===== config.mk =====
export PLATFORM = ihp-sg13g2
export DESIGN_NAME = midi_rx
export DESIGN_NICKNAME = d
export VERILOG_FILES = /design/src/rtl/midi_rx.sv
export SDC_FILE = /design/constraint.sdc
export NUM_CORES = 1
export LEC_CHECK = 0
export BUFFER_PORTS_ARGS = -buffer_cell sg13g2_buf_1
export CAP_MARGIN = 20
export CORE_MARGIN = 20
export CORE_UTILIZATION = 25
export DETAILED_ROUTE_END_ITERATION = 6
export HOLD_SLACK_MARGIN = 0.15
export PLACE_DENSITY = 0.4
export SLEW_MARGIN = 25
export SYNTH_ARGS = -nofsm -noshare
export SYNTH_HDL_FRONTEND = slang
export SYNTH_SLANG_ARGS = --single-unit
export TNS_END_PERCENT = 5

===== constraint.sdc =====
create_clock -name clk_in -period 1.42 [get_ports clk_in]
set_input_delay 0.142 -clock clk_in [delete_from_list [all_inputs] [get_ports clk_in]]
set_output_delay 0.142 -clock clk_in [all_outputs]
set_load 0.01 [all_outputs]

===== src/rtl/midi_rx.sv =====
// -----------------------------------------------------------------------------
// midi_rx
//
// MIDI-in receiver. Deserialises the 31.25 kbaud 8N1 stream from the
// opto-isolated input pin and assembles complete channel-voice messages into
// a single 24-bit word for the synth control block.
//
// Handles:
//   - running status (repeated data pairs without resending status)
//   - real-time bytes (0xF8-0xFF) interleaved anywhere, ignored transparently
//   - system common / SysEx (0xF0-0xF7), which cancels running status
//   - Note On with velocity 0, re-emitted as the matching Note Off
//
// Parameters:
//   BAUD_DIV    clk_in cycles per MIDI bit (98.3 MHz / 31250 ~= 3146), >= 8
//
// Ports:
//   clk_in       system clock
//   rst_in       synchronous, active-high reset
//   midi_rx_in   raw serial line, asynchronous to clk_in, idle high
//   midi_event   last complete message: [23:16] status, [15:8] data1,
//                [7:0] data2; held until the next message completes
//   event_valid  one-cycle pulse in the cycle midi_event is updated
//   frame_err    one-cycle pulse when a byte ends with a low stop bit
// -----------------------------------------------------------------------------
module midi_rx #(
  parameter  int BAUD_DIV   = 3146,
  localparam int MIDI_BYTES = 24
) (
  input  logic                  clk_in,
  input  logic                  rst_in,
  input  logic                  midi_rx_in,
  output logic [MIDI_BYTES-1:0] midi_event,
  output logic                  event_valid,
  output logic                  frame_err
);

  // ---------------------------------------------------------------------------
  // Local constants
  // ---------------------------------------------------------------------------
  localparam int CNT_W = $clog2(BAUD_DIV);

  // Half a bit from the detected start edge lands in the middle of the start
  // bit; every full bit after that lands in the middle of the next bit.
  localparam logic [CNT_W-1:0] HALF_LOAD = CNT_W'(BAUD_DIV / 2 - 1);
  localparam logic [CNT_W-1:0] FULL_LOAD = CNT_W'(BAUD_DIV - 1);
  localparam logic [CNT_W-1:0] CNT_ONE   = CNT_W'(1);

  typedef enum logic [1:0] {
    S_IDLE,
    S_START,
    S_DATA,
    S_STOP
  } rx_state_t;

  // ---------------------------------------------------------------------------
  // Input synchroniser and falling-edge detector
  // ---------------------------------------------------------------------------
  logic rx_meta;
  logic rx_sync;
  logic rx_prev;
  logic start_edge;

  // Everything resets to the idle-line level so that releasing reset while the
  // line is high never looks like a start bit.
  always_ff @(posedge clk_in) begin
    if (rst_in) begin
      // NOTE: state registers use non-blocking assignments so every flop in
      // the chain samples its pre-edge value and the chain really is 3 deep.
      rx_meta <= 1'b1;
      rx_sync <= 1'b1;
      rx_prev <= 1'b1;
    end else begin
      rx_meta <= midi_rx_in;
      rx_sync <= rx_meta;
      rx_prev <= rx_sync;
    end
  end

  assign start_edge = rx_prev & ~rx_sync;

  // ---------------------------------------------------------------------------
  // Bit receiver FSM
  // ---------------------------------------------------------------------------
  rx_state_t        state_q,      state_d;
  logic [CNT_W-1:0] cnt_q,        cnt_d;
  logic [2:0]       bit_cnt_q,    bit_cnt_d;
  logic [7:0]       shift_q,      shift_d;
  logic             byte_valid_q, byte_valid_d;
  logic             frame_err_q,  frame_err_d;
  logic             cnt_zero;

  always_ff @(posedge clk_in) begin
    if (rst_in) begin
      state_q      <= S_IDLE;
      cnt_q        <= '0;
      bit_cnt_q    <= '0;
      shift_q      <= '0;
      byte_valid_q <= 1'b0;
      frame_err_q  <= 1'b0;
    end else begin
      state_q      <= state_d;
      cnt_q        <= cnt_d;
      bit_cnt_q    <= bit_cnt_d;
      shift_q      <= shift_d;
      byte_valid_q <= byte_valid_d;
      frame_err_q  <= frame_err_d;
    end
  end

  assign cnt_zero = (cnt_q == '0);

  always_comb begin
    // NOTE: every output of this block gets a default first; a path that
    // leaves one unassigned would otherwise infer a latch.
    state_d      = state_q;
    cnt_d        = cnt_q;
    bit_cnt_d    = bit_cnt_q;
    shift_d      = shift_q;
    byte_valid_d = 1'b0;
    frame_err_d  = 1'b0;

    unique case (state_q)
      S_IDLE: begin
        if (start_edge) begin
          state_d   = S_START;
          cnt_d     = HALF_LOAD;
          bit_cnt_d = '0;
        end
      end

      S_START: begin
        if (cnt_zero) begin
          // A start bit that has already gone high by mid-bit was a glitch.
          if (!rx_sync) begin
            state_d = S_DATA;
            cnt_d   = FULL_LOAD;
          end else begin
            state_d = S_IDLE;
          end
        end else begin
          cnt_d = cnt_q - CNT_ONE;
        end
      end

      S_DATA: begin
        if (cnt_zero) begin
          // LSB arrives first, so shift in from the top.
          shift_d   = {rx_sync, shift_q[7:1]};
          cnt_d     = FULL_LOAD;
          bit_cnt_d = bit_cnt_q + 3'd1;
          if (bit_cnt_q == 3'd7) begin
            state_d = S_STOP;
          end
        end else begin
          cnt_d = cnt_q - CNT_ONE;
        end
      end

      S_STOP: begin
        if (cnt_zero) begin
          // Returning to IDLE at mid-stop-bit leaves half a bit of margin for
          // a back-to-back start edge.
          state_d = S_IDLE;
          if (rx_sync) begin
            byte_valid_d = 1'b1;
          end else begin
            frame_err_d = 1'b1;
          end
        end else begin
          cnt_d = cnt_q - CNT_ONE;
        end
      end

      default: begin
        state_d = S_IDLE;
      end
    endcase
  end

  assign frame_err = frame_err_q;

  // ---------------------------------------------------------------------------
  // Message parser
  // ---------------------------------------------------------------------------
  logic [7:0] run_status_q;
  logic       run_valid_q;
  logic       data_idx_q;
  logic [7:0] data1_q;
  logic       one_data_byte;

  // Program Change (0xCn) and Channel Pressure (0xDn) carry one data byte.
  assign one_data_byte = (run_status_q[7:5] == 3'b110);

  // Builds the output word; a Note On with velocity 0 is reported as the
  // equivalent Note Off on the same channel.
  function automatic logic [MIDI_BYTES-1:0] make_event(input logic [7:0] status,
                                                       input logic [7:0] d1,
                                                       input logic [7:0] d2);
    logic [7:0] st;
    st = status;
    if ((status[7:4] == 4'h9) && (d2 == 8'h00)) begin
      st = {4'h8, status[3:0]};
    end
    return {st, d1, d2};
  endfunction

  always_ff @(posedge clk_in) begin
    if (rst_in) begin
      run_status_q <= '0;
      run_valid_q  <= 1'b0;
      data_idx_q   <= 1'b0;
      data1_q      <= '0;
      midi_event   <= '0;
      event_valid  <= 1'b0;
    end else begin
      event_valid <= 1'b0;

      if (byte_valid_q) begin
        if (shift_q[7]) begin
          if (shift_q[7:4] == 4'hF) begin
            // 0xF8-0xFF real-time: no effect at all, so a clock tick can sit
            // between data bytes of a message. 0xF0-0xF7 cancels running
            // status so SysEx payload bytes are dropped.
            if (!shift_q[3]) begin
              run_valid_q <= 1'b0;
              data_idx_q  <= 1'b0;
            end
          end else begin
            run_status_q <= shift_q;
            run_valid_q  <= 1'b1;
            data_idx_q   <= 1'b0;
          end
        end else if (run_valid_q) begin
          if (!data_idx_q) begin
            data1_q <= shift_q;
            if (one_data_byte) begin
              midi_event  <= make_event(run_status_q, shift_q, 8'h00);
              event_valid <= 1'b1;
            end else begin
              data_idx_q <= 1'b1;
            end
          end else begin
            // Index wraps to 0 so the next data pair reuses running status.
            midi_event  <= make_event(run_status_q, data1_q, shift_q);
            event_valid <= 1'b1;
            data_idx_q  <= 1'b0;
          end
        end
      end
    end
  end

endmodule


==> results of run 1 <==
power by group through the flow:
stage                     logic, uW  registers [uW]  clock network, uW
after floorplan                 235            2740                  0
after global placement          305            2750                  0
after detailed placement        301            2750                  0
after CTS                       305            2720               2490
after global routing            349            2730               2580
final                           311            2720               2410
logic make-up after synthesis:
family                    synth area share [%]
AOI/OAI and AO/OA                         13.3
other                                    0.233
xor gates and xnor gates                 0.233
DFF                                       55.0
and+or+nand+nor                           25.1
muxes                                     1.75
buffers and inverters                     4.31
registers in the layout, indices dropped and copies added, names as in the netlist:
register      count
state_q           2
frame_err         1
run_valid_q       1
byte_valid_q      1
bit_cnt_q         3
rx_meta           1
cnt_q            12
rx_prev           1
run_status_q      8
data1_q           7
data_idx_q        1
shift_q           8
midi_event       22
rx_sync           1
event_valid       1
area by class of cell:
type                       count  area (um2)
fill                        1638       16600
sequential                    70        3430
multi-input combinational    276        2520
clock buffer                  17         749
tie                           72         523
timing repair buffer          63         474
inverter                      14        76.2
clock inverter                10        54.4
stage by stage:
stage | setup slack (ps) | utilization, % | instance area (um2) | hold slack [ps] | cells
floorplan | 250 | - | 6740 | 247 | 455
global placement | 96.4 | 28.7 | 6990 | 269 | 493
detailed placement | 62.9 | 28.7 | 6990 | 269 | 493
CTS | 61.1 | 32.0 | 7810 | 251 | 521
global route | 61.8 | 32.1 | 7820 | 263 | 522
finish | 162 | 32.1 | 7820 | 222 | 522
critical path, delay by kind of cell, from the launching register on:
family / cells / cell delay, ps
AND/OR/NAND/NOR: 4 / 690
flip-flops: 1 / 230
buffers and inverters: 1 / 140
AO/OA/AOI/OAI: 1 / 90
metal layers:
layer / up-vias / wire length, um / track usage [%] / share of wire, %
Metal5: - / 0 / 0 / 0
Metal4: 0 / 84 / 0 / 0.69
Metal3: 16 / 5950 / 7.89 / 49
Metal2: 1244 / 6060 / 10.2 / 50
Metal1: 1574 / - / - / -
cell usage in the layout, fill, tap and decap left out, types with 3 or more instances in the layout:
master,instances
a21oi_1,51
a221oi_1,5
a22oi_1,11
and2_1,5
buf_1,58
buf_16,16
buf_2,4
dfrbpq_1,70
inv_1,24
mux2_1,6
nand2_1,67
nand2b_1,5
nand3_1,13
nand4_1,3
nor2_1,40
nor2b_1,4
nor3_1,17
nor4_1,4
o21ai_1,18
or2_1,7
or2_2,3
or3_1,3
or4_1,3
tiehi,70
worst paths after layout:
| check | startpoint | end | slack [ps] | depth (start not counted) |
|---|---|---|---|---|
| max | cnt_q[1] | shift_q[1] | 160 | 6 |
| min | rst_in | shift_q[7] | 220 | 3 |
| max reg2reg | cnt_q[1] | shift_q[1] | 160 | 6 |
| min reg2reg | rx_meta | rx_sync | 280 | 1 |
repair_timing:
action | CTS | global route
setup buffers | 0 | 1
hold endpoints to repair | 1 | 0
hold buffers | 1 | 0
endpoints found under the setup margin | 0 | 11
==> metrics list, run 1 <==
* Avg Inst Size Synth: 16.2 um2
- The max-slew violation count came to 0.
- Number of well taps: 0
* Cell accounting for the most synthesized area: dfrbpq_1
* Netlist area before placement: 6230 um2
- Buffer cell driving the clock tree root: buf_8
- The critical path in this run is classified as reg -> reg.
* Number of synthesis warnings: 1
- Setup repair after global routing left no endpoint under its margin.
* # resized after CTS: 0
- Arrival time of data at the critical path endpoint: 1430 ps
- Largest fanout on the critical path: 8
- Largest incremental delay on the critical path: 270 ps
- The number of max-fanout violations in the final report was 1.
* Clock-pin slew reported for the worst setup and hold paths after clock tree synthesis: 30 ps
- Core area: 24400 um2
- At the end of routability-driven placement, the weighted congestion stood at 0.482.
- At the worst endpoint, the required time is 1590 ps.
- The die is 198 um tall.
- Floorplan die area: 39200 um2
- In this run, distinct cell masters in the synthesized netlist total 33.
- The worst path uses 88.6% of the clock period.
- Outcome: finished, violations left
- Row cnt: 41
* Sink count of the clock tree: 70
- CTS tree: built
- After legalization and detailed placement, the total HPWL measured 9060 um.
- Headroom to the max-slew limit came out at 88.0%.
- Global routing used 4.47% of the available tracks.
- In the final layout, the share of cells above drive strength 1 is 5.56%.
- For this design, the slowest cell found on the critical path is or4_1.
- Summed over all nets, the switching power comes to 927 uW.
* Number of input and output port buffers inserted: 26
* Worst-Margin Slew: 300 ps
- The clock reaches the later pin of the worst-skew pair after 300 ps.
- After synthesis, the most frequently instantiated cells are dfrbpq_1, nand2_1, a21oi_1.
- The first detailed-routing pass ran for 4 iterations.
- Wire length of the first global-routing pass: 19300 um
- Relative to the synthesized area, the layout overhead comes to 25.6%.
- The tool flagged a number of max-cap violations equal to 0.
* Final setup violation count: 0
- Via count of the first global-routing pass: 3012
* IR Drop Worst-Case VDD: 8.23 mV
* Post-detailed-route wirelength per cell: 23.2 um
- The number of antenna diodes in the final layout is 0.
* Final antenna-violating net count: 0
- The worst path in the final design needs a cycle of 1260 ps, including I/O delays and setup.
- STA classifies the critical path endpoint as a register.
- Number of instances in the synthesized netlist: 385
* Synth area leaders: dfrbpq_1, nand2_1, a21oi_1
- Leakage power: 1.07 uW
* Hold Path Class: in -> reg
* Die outline width: 198 um
- The number of antenna violations at the first check in global routing is 0.
- Starting density of the core: 25.5%
* CP startpoint kind: register
- Total power divided by cell area: 697 nW/um2
- The net count of the finished layout is 517.
- Top-count cell post-synth: dfrbpq_1
- Yosys top cell area share: 55.0%
- In this run switching power makes up 17.0% of total power.
- The checks that failed: fanout limit.
- Clock skew after layout: 6.28 ps
- Primary FF master, synth: dfrbpq_1
* Sequential-to-total area share from yosys stat: 55.0%
- Counting the buffers created by CTS gives 17.
- Entering global routing, the biggest net connects 17 pins.
- For this run, design rule violations remaining after detail routing come to 0.
* H-tree Lvls: 4
- Total length of routed wires: 12100 um
- Summing internal, switching and leakage power gives 5450 uW.
- For this block, the initial DRC count from the detailed router was 69.
* Via density: 5.43
- Max Freq: 795 MHz
- The internal portion of the total power is 4520 uW.
- Registers are responsible for 50.0% of the overall power.
* Vias: 2834
- Traced cell by cell, the critical path runs through or4_1, nor4_2, buf_2, and2_1, nand2_1, a21oi_1.
* Hold Fails Final Rpt: 0
* Combinational cell fraction of total power: 5.7%
- Per report_power, the clock group accounts for 44.3% of the total.
* Ports placed on the boundary: 29
- Maximum clock path buffer count: 2
* Seq cells post-synth: 70
* Residual overflow from global routing: 0
- Final total negative setup slack: 0 ps
(Power assumes the default switching activity.)
==> run 2, diff against run 1 <==
- GPL_TIMING_DRIVEN: default -> 0
==> metrics list, run 2 (synthesized netlist as in run 1, its figures left out) <==
* Detailed-router iteration count before antenna repair: 4 (unchanged)
- Final setup violation count: 3 (+3)
- The time the final worst path needs with I/O delays and setup was 1420 ps (+165 ps).
- STA classifies the critical path endpoint as a register.
- Buffer cell driving the clock tree root: buf_8
- Leading registers by flop count: midi_event: 22 flops, cnt_q: 12 flops
* Starting DRT DRC Count: 112 (+62%)
- The transition time at the pin with the least slew margin came to 359 ps (+59.3 ps).
* Clock skew after layout: 11.7 ps (+5.41 ps)
- Maximum Capacitance Violations: 0 (unchanged)
- Total Routing Usage GR: 5.10% (+0.63 points)
- The run finished, with violations left.
- Setup repair after global routing could not meet its margin everywhere.
- Placed cells: 500 (+1.4%)
- Post-synthesis to final-layout area growth: 29.7%
* Clock network fraction of design power: 43.8% (-0.5 points)
* Placer congestion estimate: 0.478 (-0.75%)
- The count of input and output buffers was 26 (unchanged).
- Violations in the final reports: fanout limit, setup timing
* Arrival time of data at the critical path endpoint: 1590 ps (+160 ps)
* Count of inserted antenna diode cells: 0 (unchanged)
- TritonCTS built the clock tree.
- Switching power of the nets: 966 uW (+4.2%)
- Post-route worst hold slack: 281 ps (+58.9 ps)
* Sink count of the clock tree: 70 (unchanged)
- Max Freq: 702 MHz (-12%)
* Post-route fraction of the period consumed by the critical path: 100% (+12 points)
- The number of global-route vias before repair was 3194 (+6.0%).
- The number of non-filler instances in the completed layout is 542 (+3.8%).
- The flip-flop count of the largest register, all copies and words added is 22 (unchanged).
- Die outline width: 198 um (unchanged)
* Clock insertion delay at the later pin of the skew report: 300 ps (about the same)
* Placed wire-length estimate: 10500 um (+16%)
- Headroom to the max-slew limit: 85.7% (-2.4 points)
* Switch share: 17.4% (+0.43 points)
- The internal power summed over all cells is 4570 uW (+1.1%).
- Total power divided by cell area: 685 nW/um2 (-1.6%)
* Number of well taps: 0 (unchanged)
* Launch instance of the worst min-delay path: rx_meta
* Clock-pin slew reported for the worst setup and hold paths after clock tree synthesis: 30 ps (about the same)
* Overall Power: 5540 uW (+1.6%)
* Number of nets in the finished design: 537 (+3.9%)
- The design area came to 8080 um2 (+3.3%).
- Combinational cell fraction of total power: 6.9% (+1.2 points)
- The maximum vdd drop came to 8.05 mV (-2.2%).
- The max-slew violation count was 0 (unchanged).
* Origin of the critical flop-to-flop path: cnt_q[5]
- H-tree Lvls: 4 (unchanged)
* Worst path setup slack after routing: -3.65 ps (-165 ps)
- The maximum fanout count along the critical path was 8 (unchanged).
- Fraction of layout instances using a drive strength above 1: 8.12% (+2.6 points)
- The top cell types in the final layout, fill and taps aside, are buf_1, tiehi, nand2_1.
* Row cnt: 41 (unchanged)
* CP startpoint kind: register
- Pins over their fanout limit: 1 (unchanged)
* Vias: 2961 (+4.5%)
* Residual overflow from global routing: 0 (unchanged)
* Required time reported for the critical path endpoint: 1590 ps (about the same)
* Post-detailed-route wirelength per cell: 25.7 um (+11%)
- Traced cell by cell, the critical path runs through or3_1, nor4_2, buf_1, buf_1, buf_1, buf_1, buf_1, and2_1, buf_8, nand2_1, a21oi_1.
- The placed cell area was 7070 um2 (+1.0%).
- The register share of total power came to 49.3% (-0.7 points).
* Largest net degree at the start of global routing: 17 (unchanged)
- The overall die area came to 39200 um2 (unchanged).
- Reg with most FFs: midi_event
* Critical setup path kind: reg -> reg
- The number of routed nets with antenna violations is 0 (unchanged).
- Largest incremental delay on the critical path: 210 ps (-60 ps)
- The leakage power figure was 1.05 uW (-1.4%).
- The number of antenna violations at the first check in global routing was 0 (unchanged).
- The critical path starts at cnt_q[5].
- Hold Fails Final Rpt: 0 (unchanged)
* Wire length of the first global-routing pass: 21700 um (+12%)
* Most frequent standard cell in the layout excluding fill and tap cells: buf_1
* Total length of routed wires: 13900 um (+15%)
- Remaining DRCs: 0 (unchanged)
* Hold Path Class: reg -> reg
- The initial core utilization was 25.5% (unchanged).
* Master of the slowest instance on the critical path: nor4_2
- The number of top-level design ports was 29 (unchanged).
- The detail-routed via count per cell came to 5.46 (+0.63%).
- Die height: 198 um (unchanged)
- The maximum count of clock buffers along a single path was 2 (unchanged).
* CTS Buf Count: 17 (unchanged)
- Core area: 24400 um2 (unchanged)
* Crit path top cell by count: buf_1
-- run 2: changes by cell type in the layout (fill, tap and decap cells not counted) --
cell | before | now
dfrbpq_1 | 70 | 64
dfrbpq_2 | 0 | 6
nor2_1 | 40 | 39
a21oi_1 | 51 | 49
buf_4 | 0 | 4
buf_2 | 4 | 2
nor2_2 | 0 | 1
dlygate4sd3_1 | 1 | 2
buf_1 | 58 | 72
nor2b_1 | 4 | 3
nor2b_2 | 0 | 1
buf_8 | 1 | 4
a21oi_2 | 0 | 2
-- run 2: timing repair --
item / 4_1_cts / 5_1_grt
setup endpoints to repair: 21 / 33
hold buffers: 2 / 0
gates resized for setup: 10 / 12
endpoints found under the hold margin: 2 / 0
pin swaps: 10 / 4
setup buffers: 11 / 2
cloned: 0 / 0
-- run 2: final cells by class --
cell class                 instances  area [um2]
buffer                            23         207
inverter                          14        76.2
timing repair buffer              60         495
tie                               72         523
sequential                        70        3440
fill                            1639       16300
multi-input combinational        276        2540
clock inverter                    10        54.4
clock buffer                      17         749
-- run 2: metrics by stage --
stage               utilization, %  setup TNS, ps  worst slack [ps]
CTS                           32.8          -22.8             -7.34
global route                  33.1           -703              -115
detailed placement            29.0          -2670              -281
finish                        33.1          -7.61             -3.65
global placement              28.4          -52.1             -16.8
floorplan                        -              0               250
-- run 2: power by group through the flow --
stage          logic (uW)  registers (uW)  clock network, uW
6_report              382            2730               2430
5_1_grt               426            2730               2580
4_1_cts               363            2730               2480
3_5_place_dp          321            2750                  0
3_3_place_gp          307            2750                  0
2_1_floorplan         235            2740                  0
-- run 2: worst paths after layout --
kind,to,slack (ps),cells after the start
max,shift_q[2],-4,11
min,rx_sync,280,1
max reg2reg,shift_q[2],-4,11
min reg2reg,rx_sync,280,1
-- run 2: layer usage --
layer	wire (um)	track usage (%)
Metal2	7130	11.8
Metal3	6690	8.85
Metal4	97	0
Metal5	7	0
-- run 2: critical path, delay by kind of cell (launching register included) --
family                 cells  cell delay (ps)
and+or+nand+nor            4              560
buffers and inverters      6              450
DFF                        1              200
AOI/OAI and AO/OA          1               80
